## src/rtl/io_input_conditioner.sv

```systemverilog
// Board-input conditioner: 2-flop synchronisers, shared-counter debounce for the switch bus and the button,
// press detector with snapshot/ack handshake. Optional sticky overrun flag under `SNAP_OVERRUN_EN.

module io_debounce #(
  parameter int W               = 16,
  parameter int DEBOUNCE_CYCLES = 230000,
  parameter int CNT_W           = 18
) (
  input  logic         clock,
  input  logic         rst,
  input  logic [W-1:0] raw,
  output logic [W-1:0] stable
);
  localparam logic [CNT_W-1:0] CNT_LAST = CNT_W'(DEBOUNCE_CYCLES - 1);

  logic [W-1:0]     sync1, sync2, cand;
  logic [CNT_W-1:0] cnt;

  // One counter per bus: any bit moving restarts the whole word, so a
  // partially settled bus is never accepted.
  always_ff @(posedge clock) begin
    if (rst) begin
      sync1  <= '0;
      sync2  <= '0;
      cand   <= '0;
      cnt    <= '0;
      stable <= '0;
    end else begin
      sync1 <= raw;
      sync2 <= sync1;
      if (sync2 != cand) begin
        cand <= sync2;
        cnt  <= '0;
      end else if (cand != stable) begin
        if (cnt == CNT_LAST) begin
          stable <= cand;
          cnt    <= '0;
        end else begin
          cnt <= cnt + 1'b1;
        end
      end else begin
        cnt <= '0;
      end
    end
  end
endmodule

module io_input_conditioner #(
  parameter int DEBOUNCE_CYCLES = 230000,
  parameter int CNT_W           = 18
) (
  input  logic        clock,
  input  logic        rst,
  input  logic [15:0] sw_raw,
  input  logic        btn_raw,
  input  logic        rd_ack,
  output logic [15:0] sw_stable,
  output logic        btn_level,
  output logic        btn_pulse,
  output logic [15:0] sw_snapshot,
  output logic        snap_valid,
  output logic        overrun
);
  localparam logic IDLE    = 1'b0;
  localparam logic PRESSED = 1'b1;

  logic state;
  logic btn_prev;
  logic capture;

  io_debounce #(.W(16), .DEBOUNCE_CYCLES(DEBOUNCE_CYCLES), .CNT_W(CNT_W)) u_sw_db (
    .clock  (clock),
    .rst    (rst),
    .raw    (sw_raw),
    .stable (sw_stable)
  );

  io_debounce #(.W(1), .DEBOUNCE_CYCLES(DEBOUNCE_CYCLES), .CNT_W(CNT_W)) u_btn_db (
    .clock  (clock),
    .rst    (rst),
    .raw    (btn_raw),
    .stable (btn_level)
  );

  // Only a fresh rising level in IDLE counts; holding the button stays in PRESSED.
  assign capture   = (state == IDLE) && btn_level && !btn_prev;
  assign btn_pulse = capture;

  always_ff @(posedge clock) begin
    if (rst) begin
      state    <= IDLE;
      btn_prev <= 1'b0;
    end else begin
      btn_prev <= btn_level;
      case (state)
        IDLE:    if (capture)    state <= PRESSED;
        PRESSED: if (!btn_level) state <= IDLE;
        default:                 state <= IDLE;
      endcase
    end
  end

  // Capture beats a same-cycle ack: the new value is pending after the edge.
  always_ff @(posedge clock) begin
    if (rst) begin
      sw_snapshot <= '0;
      snap_valid  <= 1'b0;
    end else if (capture) begin
      sw_snapshot <= sw_stable;
      snap_valid  <= 1'b1;
    end else if (rd_ack && snap_valid) begin
      snap_valid  <= 1'b0;
    end
  end

`ifdef SNAP_OVERRUN_EN
  always_ff @(posedge clock) begin
    if (rst)
      overrun <= 1'b0;
    else if (rd_ack && overrun)
      overrun <= 1'b0;
    else if (capture && snap_valid && !rd_ack)
      overrun <= 1'b1;
  end
`else
  assign overrun = 1'b0;
`endif
endmodule

```

## config.mk

```make
export PLATFORM = asap7
export DESIGN_NAME = io_input_conditioner
export DESIGN_NICKNAME = d
export VERILOG_FILES = /design/src/rtl/io_input_conditioner.sv
export SDC_FILE = /design/constraint.sdc
export NUM_CORES = 1
export LEC_CHECK = 0
export BUFFER_PORTS_ARGS = -buffer_cell BUFx2_ASAP7_75t_R
export CORE_MARGIN = 1.5
export CORE_UTILIZATION = 59
export CORNER = TC
export DETAILED_ROUTE_END_ITERATION = 12
export GPL_ROUTABILITY_DRIVEN = 0
export PLACE_DENSITY = 0.85
export SLEW_MARGIN = 5
export SYNTH_ARGS = -nofsm -noshare
export SYNTH_HDL_FRONTEND = slang
export SYNTH_SLANG_ARGS = --single-unit
```

## constraint.sdc

```tcl
# times in ps, capacitances in fF
create_clock -name clock -period 390 [get_ports clock]
set_clock_uncertainty 15 [all_clocks]
set_input_delay 39 -clock clock [delete_from_list [all_inputs] [get_ports clock]]
set_output_delay 39 -clock clock [all_outputs]
set_load 10 [all_outputs]
```

==> flow_metrics.py, run 1 <==
metrics = {
    "floorplanning": {
        "start_util_pct": 60.96,
        "fp.dieArea_um2": 192.3,
        "num_rows": 39,
        "core_um2": 114.3,
        "die_y_um": 13.87,
        "pin_count": 56,
        "die_x_um": 13.87,
    },
    "critical_path": {
        "crit_path_top_delay_cell": "DFFHQNx1",
        "criticalPathCategory": "flip-flop to flip-flop",
        "cp-start-kind": "flip-flop",
        "crit_path_end_kind": "flip-flop",
        "critPathMaxStageDelay_ps": 62,
        "worstPathMaxFanout": 16,
        "crit_chain": "XNOR2x2, AND4x1, AND5x1, AND4x1, NAND2x1, OA211x2",
        "worst-endpoint-required_ps": 449,
        "crit_top_cell": "AND4x1",
        "worstPathArrival_ps": 416,
    },
    "route": {
        "first_iter_violations": 99,
        "dr.pass1.iters": 3,
        "drt-wirelength-per-cell_um": 1.561,
        "vias": 4279,
        "route.detailed.drc": 0,
        "ant_nets": 0,
        "routed_wl_um": 1085,
        "vias_per_cell": 6.157,
    },
    "sta": {
        "worst_slew_pin_slew_ps": 174.1,
        "tns_ps": 0,
        "period_share_pct": 91.50,
        "fmax_mhz": 2802,
        "timing.hold.ws_ps": 6.577,
        "finalSetupViolations": 0,
        "slew_headroom_pct": 45.60,
        "rsz0062_at_grt": "no",
        "drv_slew": 0,
        "fin_crit_ps": 356.9,
        "final-hold-violation-count": 0,
    },
    "clock_tree": {
        "cts_root_buffer": "BUFx4",
        "clkTransAtPathRegs_ps": 15,
        "cts-htree-levels": 4,
        "cts_buffers": 17,
        "cts_resized": 0,
        "numClockSinks": 123,
        "ctsLongestPathBuffers": 2,
        "clock_latency_ps": 84,
        "tritoncts": "built",
    },
    "synth": {
        "synth_seq_cells": 123,
        "ys_warn_count": 1,
        "synth-seq-area-share_pct": 51.48,
        "synthFlopType": "DFFHQNx1",
        "syn_area_um2": 69.68,
        "netlist_instances": 487,
        "async_reset_ff_share_pct": 0,
        "ys_types": 26,
        "syn_nets": 507,
        "avgSynthCellArea_um2": 0.1431,
    },
    "run": {
        "drv_cap": 0,
    },
    "cells_and_area": {
        "diodes": 0,
        "layout.nets": 624,
        "syn_to_final_growth_pct": 22.95,
        "finalInstanceArea_um2": 85.67,
        "fill_cells": 496,
        "drive_above_1_share_pct": 42.95,
    },
    "worst_hold_path": {
        "hold_path_class": "input port to flip-flop",
    },
    "power_and_ir_drop": {
        "ir_worst_vdd_v": 0.005735,
        "power_density_nw_per_um2": 10660,
        "leakage_nw": 83.79,
    },
    "placement": {
        "dpl_cell_area_um2": 74.96,
        "dpl.hpwl_um": 745.9,
        "portBuffers": 54,
    },
    "global_route": {
        "grt_pass1_wl_um": 1824,
        "grt_pass1_vias": 4103,
        "grt_use_total_pct": 7.105,
        "grt_start_max_net_pins": 51,
        "gr-total-overflow": 0,
    },
    "status": {
        "status": "complete, no violations",
    },
}
## repair_timing
item                       4_1_cts  5_1_grt
hold buffers                    57        1
hold endpoints to repair        20        1
setup endpoints to repair        0        0
setup buffers                    0        0
## report_power, final
| group | leakage [nW] | internal [mW] | switching [mW] |
|---|---|---|---|
| Sequential | 27.2 | 0.381 | 0.00467 |
| Clock | 9.65 | 0.334 | 0.155 |
| Combinational | 47.0 | 0.0225 | 0.0159 |
| Total | 83.8 | 0.738 | 0.175 |
## sequential cells by signal (all words and copies together), names as in the netlist
name             cells
sw_snapshot         16
snap_valid           1
state                1
u_sw_db.cand        16
u_sw_db.stable      16
u_sw_db.sync2       16
btn_prev             1
u_btn_db.sync2       1
u_btn_db.stable      1
u_btn_db.cnt        18
u_btn_db.sync1       1
u_btn_db.cand        1
u_sw_db.sync1       16
u_sw_db.cnt         18
## path summary, 6_finish.rpt
check	slack, ps	startpoint	end	cells past startpoint
max reg2reg	33	u_sw_db.cand[8]	u_sw_db.stable[13]	6
max	33	u_sw_db.cand[8]	u_sw_db.stable[13]	6
min reg2reg	31	u_sw_db.sync1[8]	u_sw_db.sync2[8]	1
min	7	rst	u_btn_db.cand	5
## worst max-delay path, delay by kind of cell (launching register included)
family | cells | cell delay (ps)
simple gates | 4 | 183
flops | 1 | 62
compound gates | 1 | 52
xor+xnor | 1 | 35
## Yosys cell counts (all sizes together) (2+ instances only)
cell type,n,area (µm²)
DFFHQN,123,35.87
INV,60,2.624
NOR2,40,3.499
NAND2,35,3.062
OA211,32,3.732
AND2,31,2.770
AND3,26,2.274
XOR2,23,3.689
BUF,21,1.545
XNOR2,19,3.076
AO21,18,1.575
OR3,15,1.312
AND4,8,0.8165
OAI21,8,0.9331
OR2,8,0.6998
OR4,7,0.7290
AND5,4,0.4666
OR5,4,0.4666
OA21,2,0.2041
## layout make-up
cell class              count  area (µm²)  share of cell area (%)
clock inverters             4      0.3208                  0.3744
flip-flops and latches    123       35.87                   41.87
well taps                  78       2.274                   2.655
repair buffers            119       8.777                   10.25
inverters                  60       2.624                   3.063
tie cells                   1     0.04374                 0.05106
clock buffers              28       6.167                   7.199
multi-input cells         282       29.60                   34.55
## stage by stage
step           instances  utilization (%)  setup WS (ps)  total power, mW
2_1_floorplan        487                -          38.38           0.4206
3_3_place_gp         605            65.58          42.20           0.4244
3_5_place_dp         605            65.58          34.09           0.4248
4_1_cts              694            74.89          34.88           0.9149
5_1_grt              695            74.96          21.84           0.9307
6_report             695            74.96          33.15           0.9130
## per-layer routing
metal  up-vias  share of wire (%)  wire length (µm)  global-route usage (%)
M7           -                  0                 0                       0
M1        1811                  -                 -                       -
M4          35                8.6                93                   3.618
M6           0                  0                 0                       0
M5           0                2.9                32                   2.337
M3         190                 48               520                   13.62
M2        2243                 40               438                   15.40
## placed cells by master, fill, tap and decap left out, types with 2 or more instances in the layout
master,netlist,layout
BUFx10,0,16
XNOR2x2,17,17
OR5x1,4,4
AND3x1,26,26
BUFx24,0,5
DFFHQNx1,123,123
BUFx2,20,114
OR4x1,6,6
OA211x2,32,32
OR3x1,15,15
AO21x1,18,18
XNOR2x1,2,2
BUFx4f,0,4
NAND2x1,35,35
AND5x1,4,4
INVx3,0,3
BUFx3,1,7
INVx1,60,60
NOR2x1,40,40
AND4x1,8,8
OA21x2,2,2
AND2x2,30,30
OAI21x1,8,8
OR2x2,8,8
XOR2x2,23,23
## cells by family (layout without fill, tap and decap cells)
group                  Yosys count  in the layout  synth area share (%)
other                            1              1               0.06277
AND/OR/NAND/NOR                178            178                 23.10
AO/OA/AOI/OAI                   62             62                 9.667
buffers and inverters           81            211                 5.985
XOR/XNOR                        42             42                 9.709
flip-flops                     123            123                 51.48
Power figures use the tool's default switching activity.
==> run 2, diff against run 1 <==
PLACE_DENSITY = not set   (was 0.85)
PLACE_DENSITY_LB_ADDON = 0.12   (was not set)
RECOVER_POWER = 100   (was not set)
clock period = 410 ps   (was 390 ps; I/O delays follow)
==> run 2 against run 1 <==
Against the previous run: combinational power down 6.5%; clock power down 26%; critical path depth unchanged; global-route usage about the same; highest routed layer unchanged; critical endpoint is now u_btn_db.cnt[17]; wire length down 1.8%; flip-flop and latch count unchanged; largest cell class unchanged; clock-buffer cell count down 4.
==> flow_metrics.py, run 2 (synthesis gave the netlist of run 1 again) <==
metrics = {
    "critical_path": {
        "crit_top_cell": "OR5x1",
        "reg2reg_from": "u_btn_db.cnt[0]",
        "cp-start-kind": "flip-flop",
        "crit_chain": "OR4x1, OR5x1, OR5x1, OR3x1, XNOR2x1, AND2x4",
        "path_buf_inv": 0,
        "r2r_setup_slack_ps": 40,
        "crit_path_top_delay_cell": "OR5x1",
        "r2r_end": "u_btn_db.cnt[17]",
        "setup.worst_path.end": "u_btn_db.cnt[17]",
        "worstPathArrival_ps": 430,
        "critPathMaxStageDelay_ps": 68,
        "worst-endpoint-required_ps": 469,
        "startpoint": "u_btn_db.cnt[0]",
        "crit_path_end_kind": "flip-flop",
        "cp_num_cells": 6,
        "r2r_cells": 6,
        "worstPathMaxFanout": 8,
        "crit_family": "simple AND/OR/NAND/NOR gates",
        "criticalPathCategory": "flip-flop to flip-flop",
    },
    "sta": {
        "final-hold-violation-count": 0,
        "drv_slew": 0,
        "slew_headroom_pct": 42.79,
        "period_share_pct": 90.36,
        "fmax_mhz": 2699,
        "finalSetupViolations": 0,
        "tns_ps": 0,
        "timing.hold.ws_ps": 0.6930,
        "worst_slew_pin_slew_ps": 183.1,
        "timing.final.ws_setup_ps": 39.52,
        "fin_crit_ps": 370.5,
        "rsz0062_at_grt": "no",
    },
    "run": {
        "drv_cap": 0,
    },
    "route": {
        "ant_nets": 0,
        "first_iter_violations": 100,
        "dr.pass1.iters": 4,
        "routed_wl_um": 1066,
        "route.detailed.drc": 0,
        "drt-wirelength-per-cell_um": 1.549,
        "vias_per_cell": 6.169,
        "vias": 4244,
    },
    "floorplanning": {
        "core_um2": 114.3,
        "fp.dieArea_um2": 192.3,
        "pin_count": 56,
        "die_x_um": 13.87,
        "die_y_um": 13.87,
        "start_util_pct": 60.96,
        "num_rows": 39,
    },
    "cells_and_area": {
        "reg_top3": "u_btn_db.cnt: 18 flops, u_sw_db.cnt: 18 flops",
        "final_util_pct": 73.20,
        "fin_cells": 688,
        "final_cell_mix": "123 x DFFHQNx1, 114 x BUFx2, 60 x INVx1",
        "diodes": 0,
        "drive_above_1_share_pct": 42.13,
        "finalInstanceArea_um2": 83.66,
        "syn_to_final_growth_pct": 20.07,
        "final_common_cell": "DFFHQNx1",
        "layout.nets": 620,
    },
    "power_and_ir_drop": {
        "seqPwrFrac_pct": 48.0,
        "leakage_nw": 80.48,
        "clkPwrFrac_pct": 47.3,
        "power_density_nw_per_um2": 9132,
        "p_total_mw": 0.7640,
        "ir_worst_vdd_v": 0.007852,
        "swShare_pct": 20.21,
        "comb_power_share_pct": 4.7,
        "p_switching_mw": 0.1544,
        "p_int_mw": 0.6096,
    },
    "placement": {
        "portBuffers": 54,
        "pre_cts_ws_ps": 42.42,
        "dpl_cell_area_um2": 74.96,
        "dp.cells": 605,
        "dpl.hpwl_um": 734.8,
    },
    "global_route": {
        "grt_start_max_net_pins": 51,
        "grt_pass1_vias": 3966,
        "gr-total-overflow": 0,
        "grt_use_total_pct": 7.062,
        "grt_pass1_wl_um": 1786,
    },
    "clock_tree": {
        "numClockSinks": 123,
        "cts_buffers": 17,
        "clock_latency_ps": 84,
        "cts_root_buffer": "BUFx4",
        "cts-htree-levels": 4,
        "ctsLongestPathBuffers": 2,
        "tritoncts": "built",
        "clkTransAtPathRegs_ps": 14,
    },
    "worst_hold_path": {
        "hold_path_class": "input port to flip-flop",
    },
    "status": {
        "status": "complete, no violations",
    },
}
-- run 2: cell types whose count changed in the layout (fill, tap and decap cells not counted), moves of 2 or more --
cell and delta:
BUFx4f -2, BUFx24 -5, INVx3 +2, BUFx3 -5
BUFx10 +4
-- run 2: area by class of cell --
| type | instances | area (µm²) |
|---|---|---|
| clock inverter | 5 | 0.3645 |
| tie | 1 | 0.04374 |
| tap | 78 | 2.274 |
| sequential | 123 | 35.87 |
| timing repair buffer | 115 | 8.413 |
| clock buffer | 24 | 4.491 |
| fill | 570 | 30.63 |
| inverter | 60 | 2.624 |
| multi-input combinational | 282 | 29.58 |
-- run 2: tightest hold or removal path: cells and delay by family --
kind / cells / cell delay (ps)
buffers and inverters: 2 / 53
AND/OR/NAND/NOR: 1 / 16
-- run 2: power groups by stage --
stage	Combinational (mW)	Clock [mW]	Sequential (mW)
after floorplan	0.0236	0	0.377
after global placement	0.0267	0	0.377
after detailed placement	0.0270	0	0.377
after CTS	0.0354	0.364	0.367
after global routing	0.0378	0.376	0.367
final	0.0359	0.361	0.367
-- run 2: metal layers --
layer  vias up  track usage (%)  wire [µm]
M1        1798                -          -
M6           0                0          0
M2        2215            16.01        458
M7           -                0          0
M3         190            12.99        484
M5           0            2.337         31
M4          41            3.516         92
-- run 2: repair_timing --
action / in CTS / in global routing
hold buffers: 54 / 0
setup endpoints to repair: 0 / 0
setup buffers: 0 / 0
hold endpoints to repair: 33 / 0
gates resized for setup: 0 / 0
-- run 2: worst min-delay path by stage --
stage,from,endpoint,slack (ps),depth (start not counted)
2_1_floorplan,btn_raw,u_btn_db.sync1,32,1
6_report,rst,u_sw_db.sync2[0],0.7,3
4_1_cts,rst,u_sw_db.sync2[12],0.07,3
3_3_place_gp,u_sw_db.sync1[14],u_sw_db.sync2[14],34,1
3_5_place_dp,u_sw_db.sync1[7],u_sw_db.sync2[7],34,1
5_1_grt,rst,u_btn_db.sync2,0.3,3
==> run 3, diff against run 2 <==
==> constraint.sdc (replaced) <==
# times in ps, capacitances in fF
create_clock -name clock -period 410 [get_ports clock]
set_clock_uncertainty 15 [all_clocks]
set_input_delay 82 -clock clock [delete_from_list [all_inputs] [get_ports clock]]
set_output_delay 82 -clock clock [all_outputs]
set_load 10 [all_outputs]
==> run 3 against run 2 <==
Against the previous run: critical path depth unchanged; sequential power barely moved; sequential share of layout area rose by 0.85 points; cell area shrank 1.9%; clock-buffer cell count shrank 1; first-iteration DRC count increased by 29%.
==> flow_metrics.py, run 3 (synthesis gave the netlist of run 1 again) <==
metrics = {
    "worst_hold_path": {
        "hold_path_class": "input port to flip-flop",
    },
    "cells_and_area": {
        "drive_above_1_share_pct": 38.61,
        "fin_cells": 653,
        "layout.nets": 582,
        "syn_to_final_growth_pct": 17.74,
        "final_cell_mix": "123 x DFFHQNx1, 75 x BUFx2, 60 x INVx1",
        "final_common_cell": "DFFHQNx1",
        "multiInputGateArea_um2": 29.58,
        "seqCellArea_um2": 35.87,
        "diodes": 0,
        "fill_cells": 566,
        "reg_top3": "u_btn_db.cnt: 18 flops, u_sw_db.cnt: 18 flops",
    },
    "sta": {
        "rsz0062_at_grt": "no",
        "timing.hold.ws_ps": 12.12,
        "timing.final.ws_setup_ps": 35.32,
        "worst_slew_pin_slew_ps": 139.3,
        "drv_slew": 0,
        "finalSetupViolations": 0,
        "final-hold-violation-count": 0,
        "tns_ps": 0,
        "fin_crit_ps": 374.7,
        "fmax_mhz": 2669,
        "slew_headroom_pct": 56.46,
        "period_share_pct": 91.39,
    },
    "power_and_ir_drop": {
        "comb_power_share_pct": 3.6,
        "swShare_pct": 20.70,
        "p_int_mw": 0.6572,
        "power_density_nw_per_um2": 10100,
        "ir_worst_vdd_v": 0.006149,
        "clkPwrFrac_pct": 52.2,
        "seqPwrFrac_pct": 44.2,
        "p_total_mw": 0.8288,
        "leakage_nw": 79.45,
        "p_switching_mw": 0.1715,
    },
    "clock_tree": {
        "cts-htree-levels": 4,
        "clock_latency_ps": 84,
        "cts_root_buffer": "BUFx4",
        "ctsLongestPathBuffers": 2,
        "postCtsSetupBuffers": 0,
        "clkTransAtPathRegs_ps": 15,
        "cts_buffers": 17,
        "tritoncts": "built",
        "numClockSinks": 123,
    },
    "floorplanning": {
        "die_x_um": 13.87,
        "fp.dieArea_um2": 192.3,
        "core_um2": 114.3,
        "die_y_um": 13.87,
        "num_rows": 39,
        "pin_count": 56,
        "start_util_pct": 60.96,
    },
    "placement": {
        "portBuffers": 54,
        "pre_cts_ws_ps": 42.77,
        "dpl.hpwl_um": 751,
        "dp.cells": 604,
    },
    "route": {
        "drt-wirelength-per-cell_um": 1.587,
        "routed_wl_um": 1036,
        "route.detailed.drc": 0,
        "ant_nets": 0,
        "wl_m4_um": 96,
        "m3_length_um": 453,
        "vias": 4074,
        "dr.pass1.iters": 4,
        "wirelength_m2_um": 450,
        "first_iter_violations": 129,
        "vias_per_cell": 6.239,
    },
    "global_route": {
        "grt_use_total_pct": 6.912,
        "grt_start_max_net_pins": 51,
        "gr-total-overflow": 0,
        "grt_pass1_vias": 3710,
        "grt_pass1_wl_um": 1730,
    },
    "critical_path": {
        "worstPathArrival_ps": 436,
        "criticalPathCategory": "flip-flop to flip-flop",
        "crit_top_cell": "OR5x1",
        "crit_family": "simple AND/OR/NAND/NOR gates",
        "worstPathMaxFanout": 8,
        "worst-endpoint-required_ps": 471,
        "cp-start-kind": "flip-flop",
        "crit_chain": "OR4x1, OR5x1, OR5x1, OR3x1, XNOR2x1, AND2x4",
        "critPathMaxStageDelay_ps": 68,
        "crit_path_top_delay_cell": "OR5x1",
        "path_buf_inv": 0,
        "crit_path_end_kind": "flip-flop",
    },
    "run": {
        "drv_cap": 0,
    },
    "status": {
        "status": "complete, no violations",
    },
}
==> run 3: what timing repair did <==
item,4_1_cts,5_1_grt
hold buffers,0,17
endpoints found under the hold margin,0,17
resized for setup,0,0
==> run 3: power by group through the flow <==
stage | logic [mW] | clock network (mW) | registers [mW]
CTS | 0.0271 | 0.437 | 0.367
floorplan | 0.0236 | 0 | 0.377
global route | 0.0314 | 0.450 | 0.366
finish | 0.0297 | 0.433 | 0.366
global placement | 0.0269 | 0 | 0.377
detailed placement | 0.0270 | 0 | 0.377
==> run 3: final cells by class <==
| cell class | count | share of cell area (%) |
|---|---|---|
| Sequential cell | 123 | 43.72 |
| Timing Repair Buffer | 77 | 6.878 |
| Multi-Input combinational cell | 282 | 36.06 |
| Tap cell | 78 | 2.772 |
| Inverter | 60 | 3.199 |
| Clock buffer | 23 | 6.344 |
| Tie cell | 1 | 0.05331 |
| Clock inverter | 9 | 0.9774 |
==> run 3: worst paths after layout <==
| kind | start | end | slack [ps] | depth (start not counted) |
|---|---|---|---|---|
| max | u_btn_db.cnt[0] | u_btn_db.cnt[17] | 35 | 6 |
| min | rd_ack | snap_valid | 12 | 3 |
| max reg2reg | u_btn_db.cnt[0] | u_btn_db.cnt[17] | 35 | 6 |
| min reg2reg | u_sw_db.sync1[8] | u_sw_db.sync2[8] | 29 | 1 |
==> run 3: per-layer routing <==
layer | vias up | part of all wire (%) | track usage (%)
M1 | 1725 | - | -
M3 | 195 | 44 | 11.83
M2 | 2110 | 43 | 16.31
M4 | 44 | 9.3 | 3.191
M7 | - | 0 | 0
M5 | 0 | 3.4 | 3.025
M6 | 0 | 0 | 0
==> run 3: worst register-to-register path: stages (launching register included) <==
cell      delay [ps]
DFFHQNx1          67
OR4x1             62
OR5x1             69
OR5x1             66
OR3x1             43
XNOR2x1           26
AND2x4            20
==> run 3: through the flow <==
stage / util (%) / cell area, µm²
6_report: 71.78 / 82.04
2_1_floorplan: - / 69.68
3_5_place_dp: 65.51 / 74.87
3_3_place_gp: 65.51 / 74.87
4_1_cts: 70.76 / 80.88
5_1_grt: 71.78 / 82.04
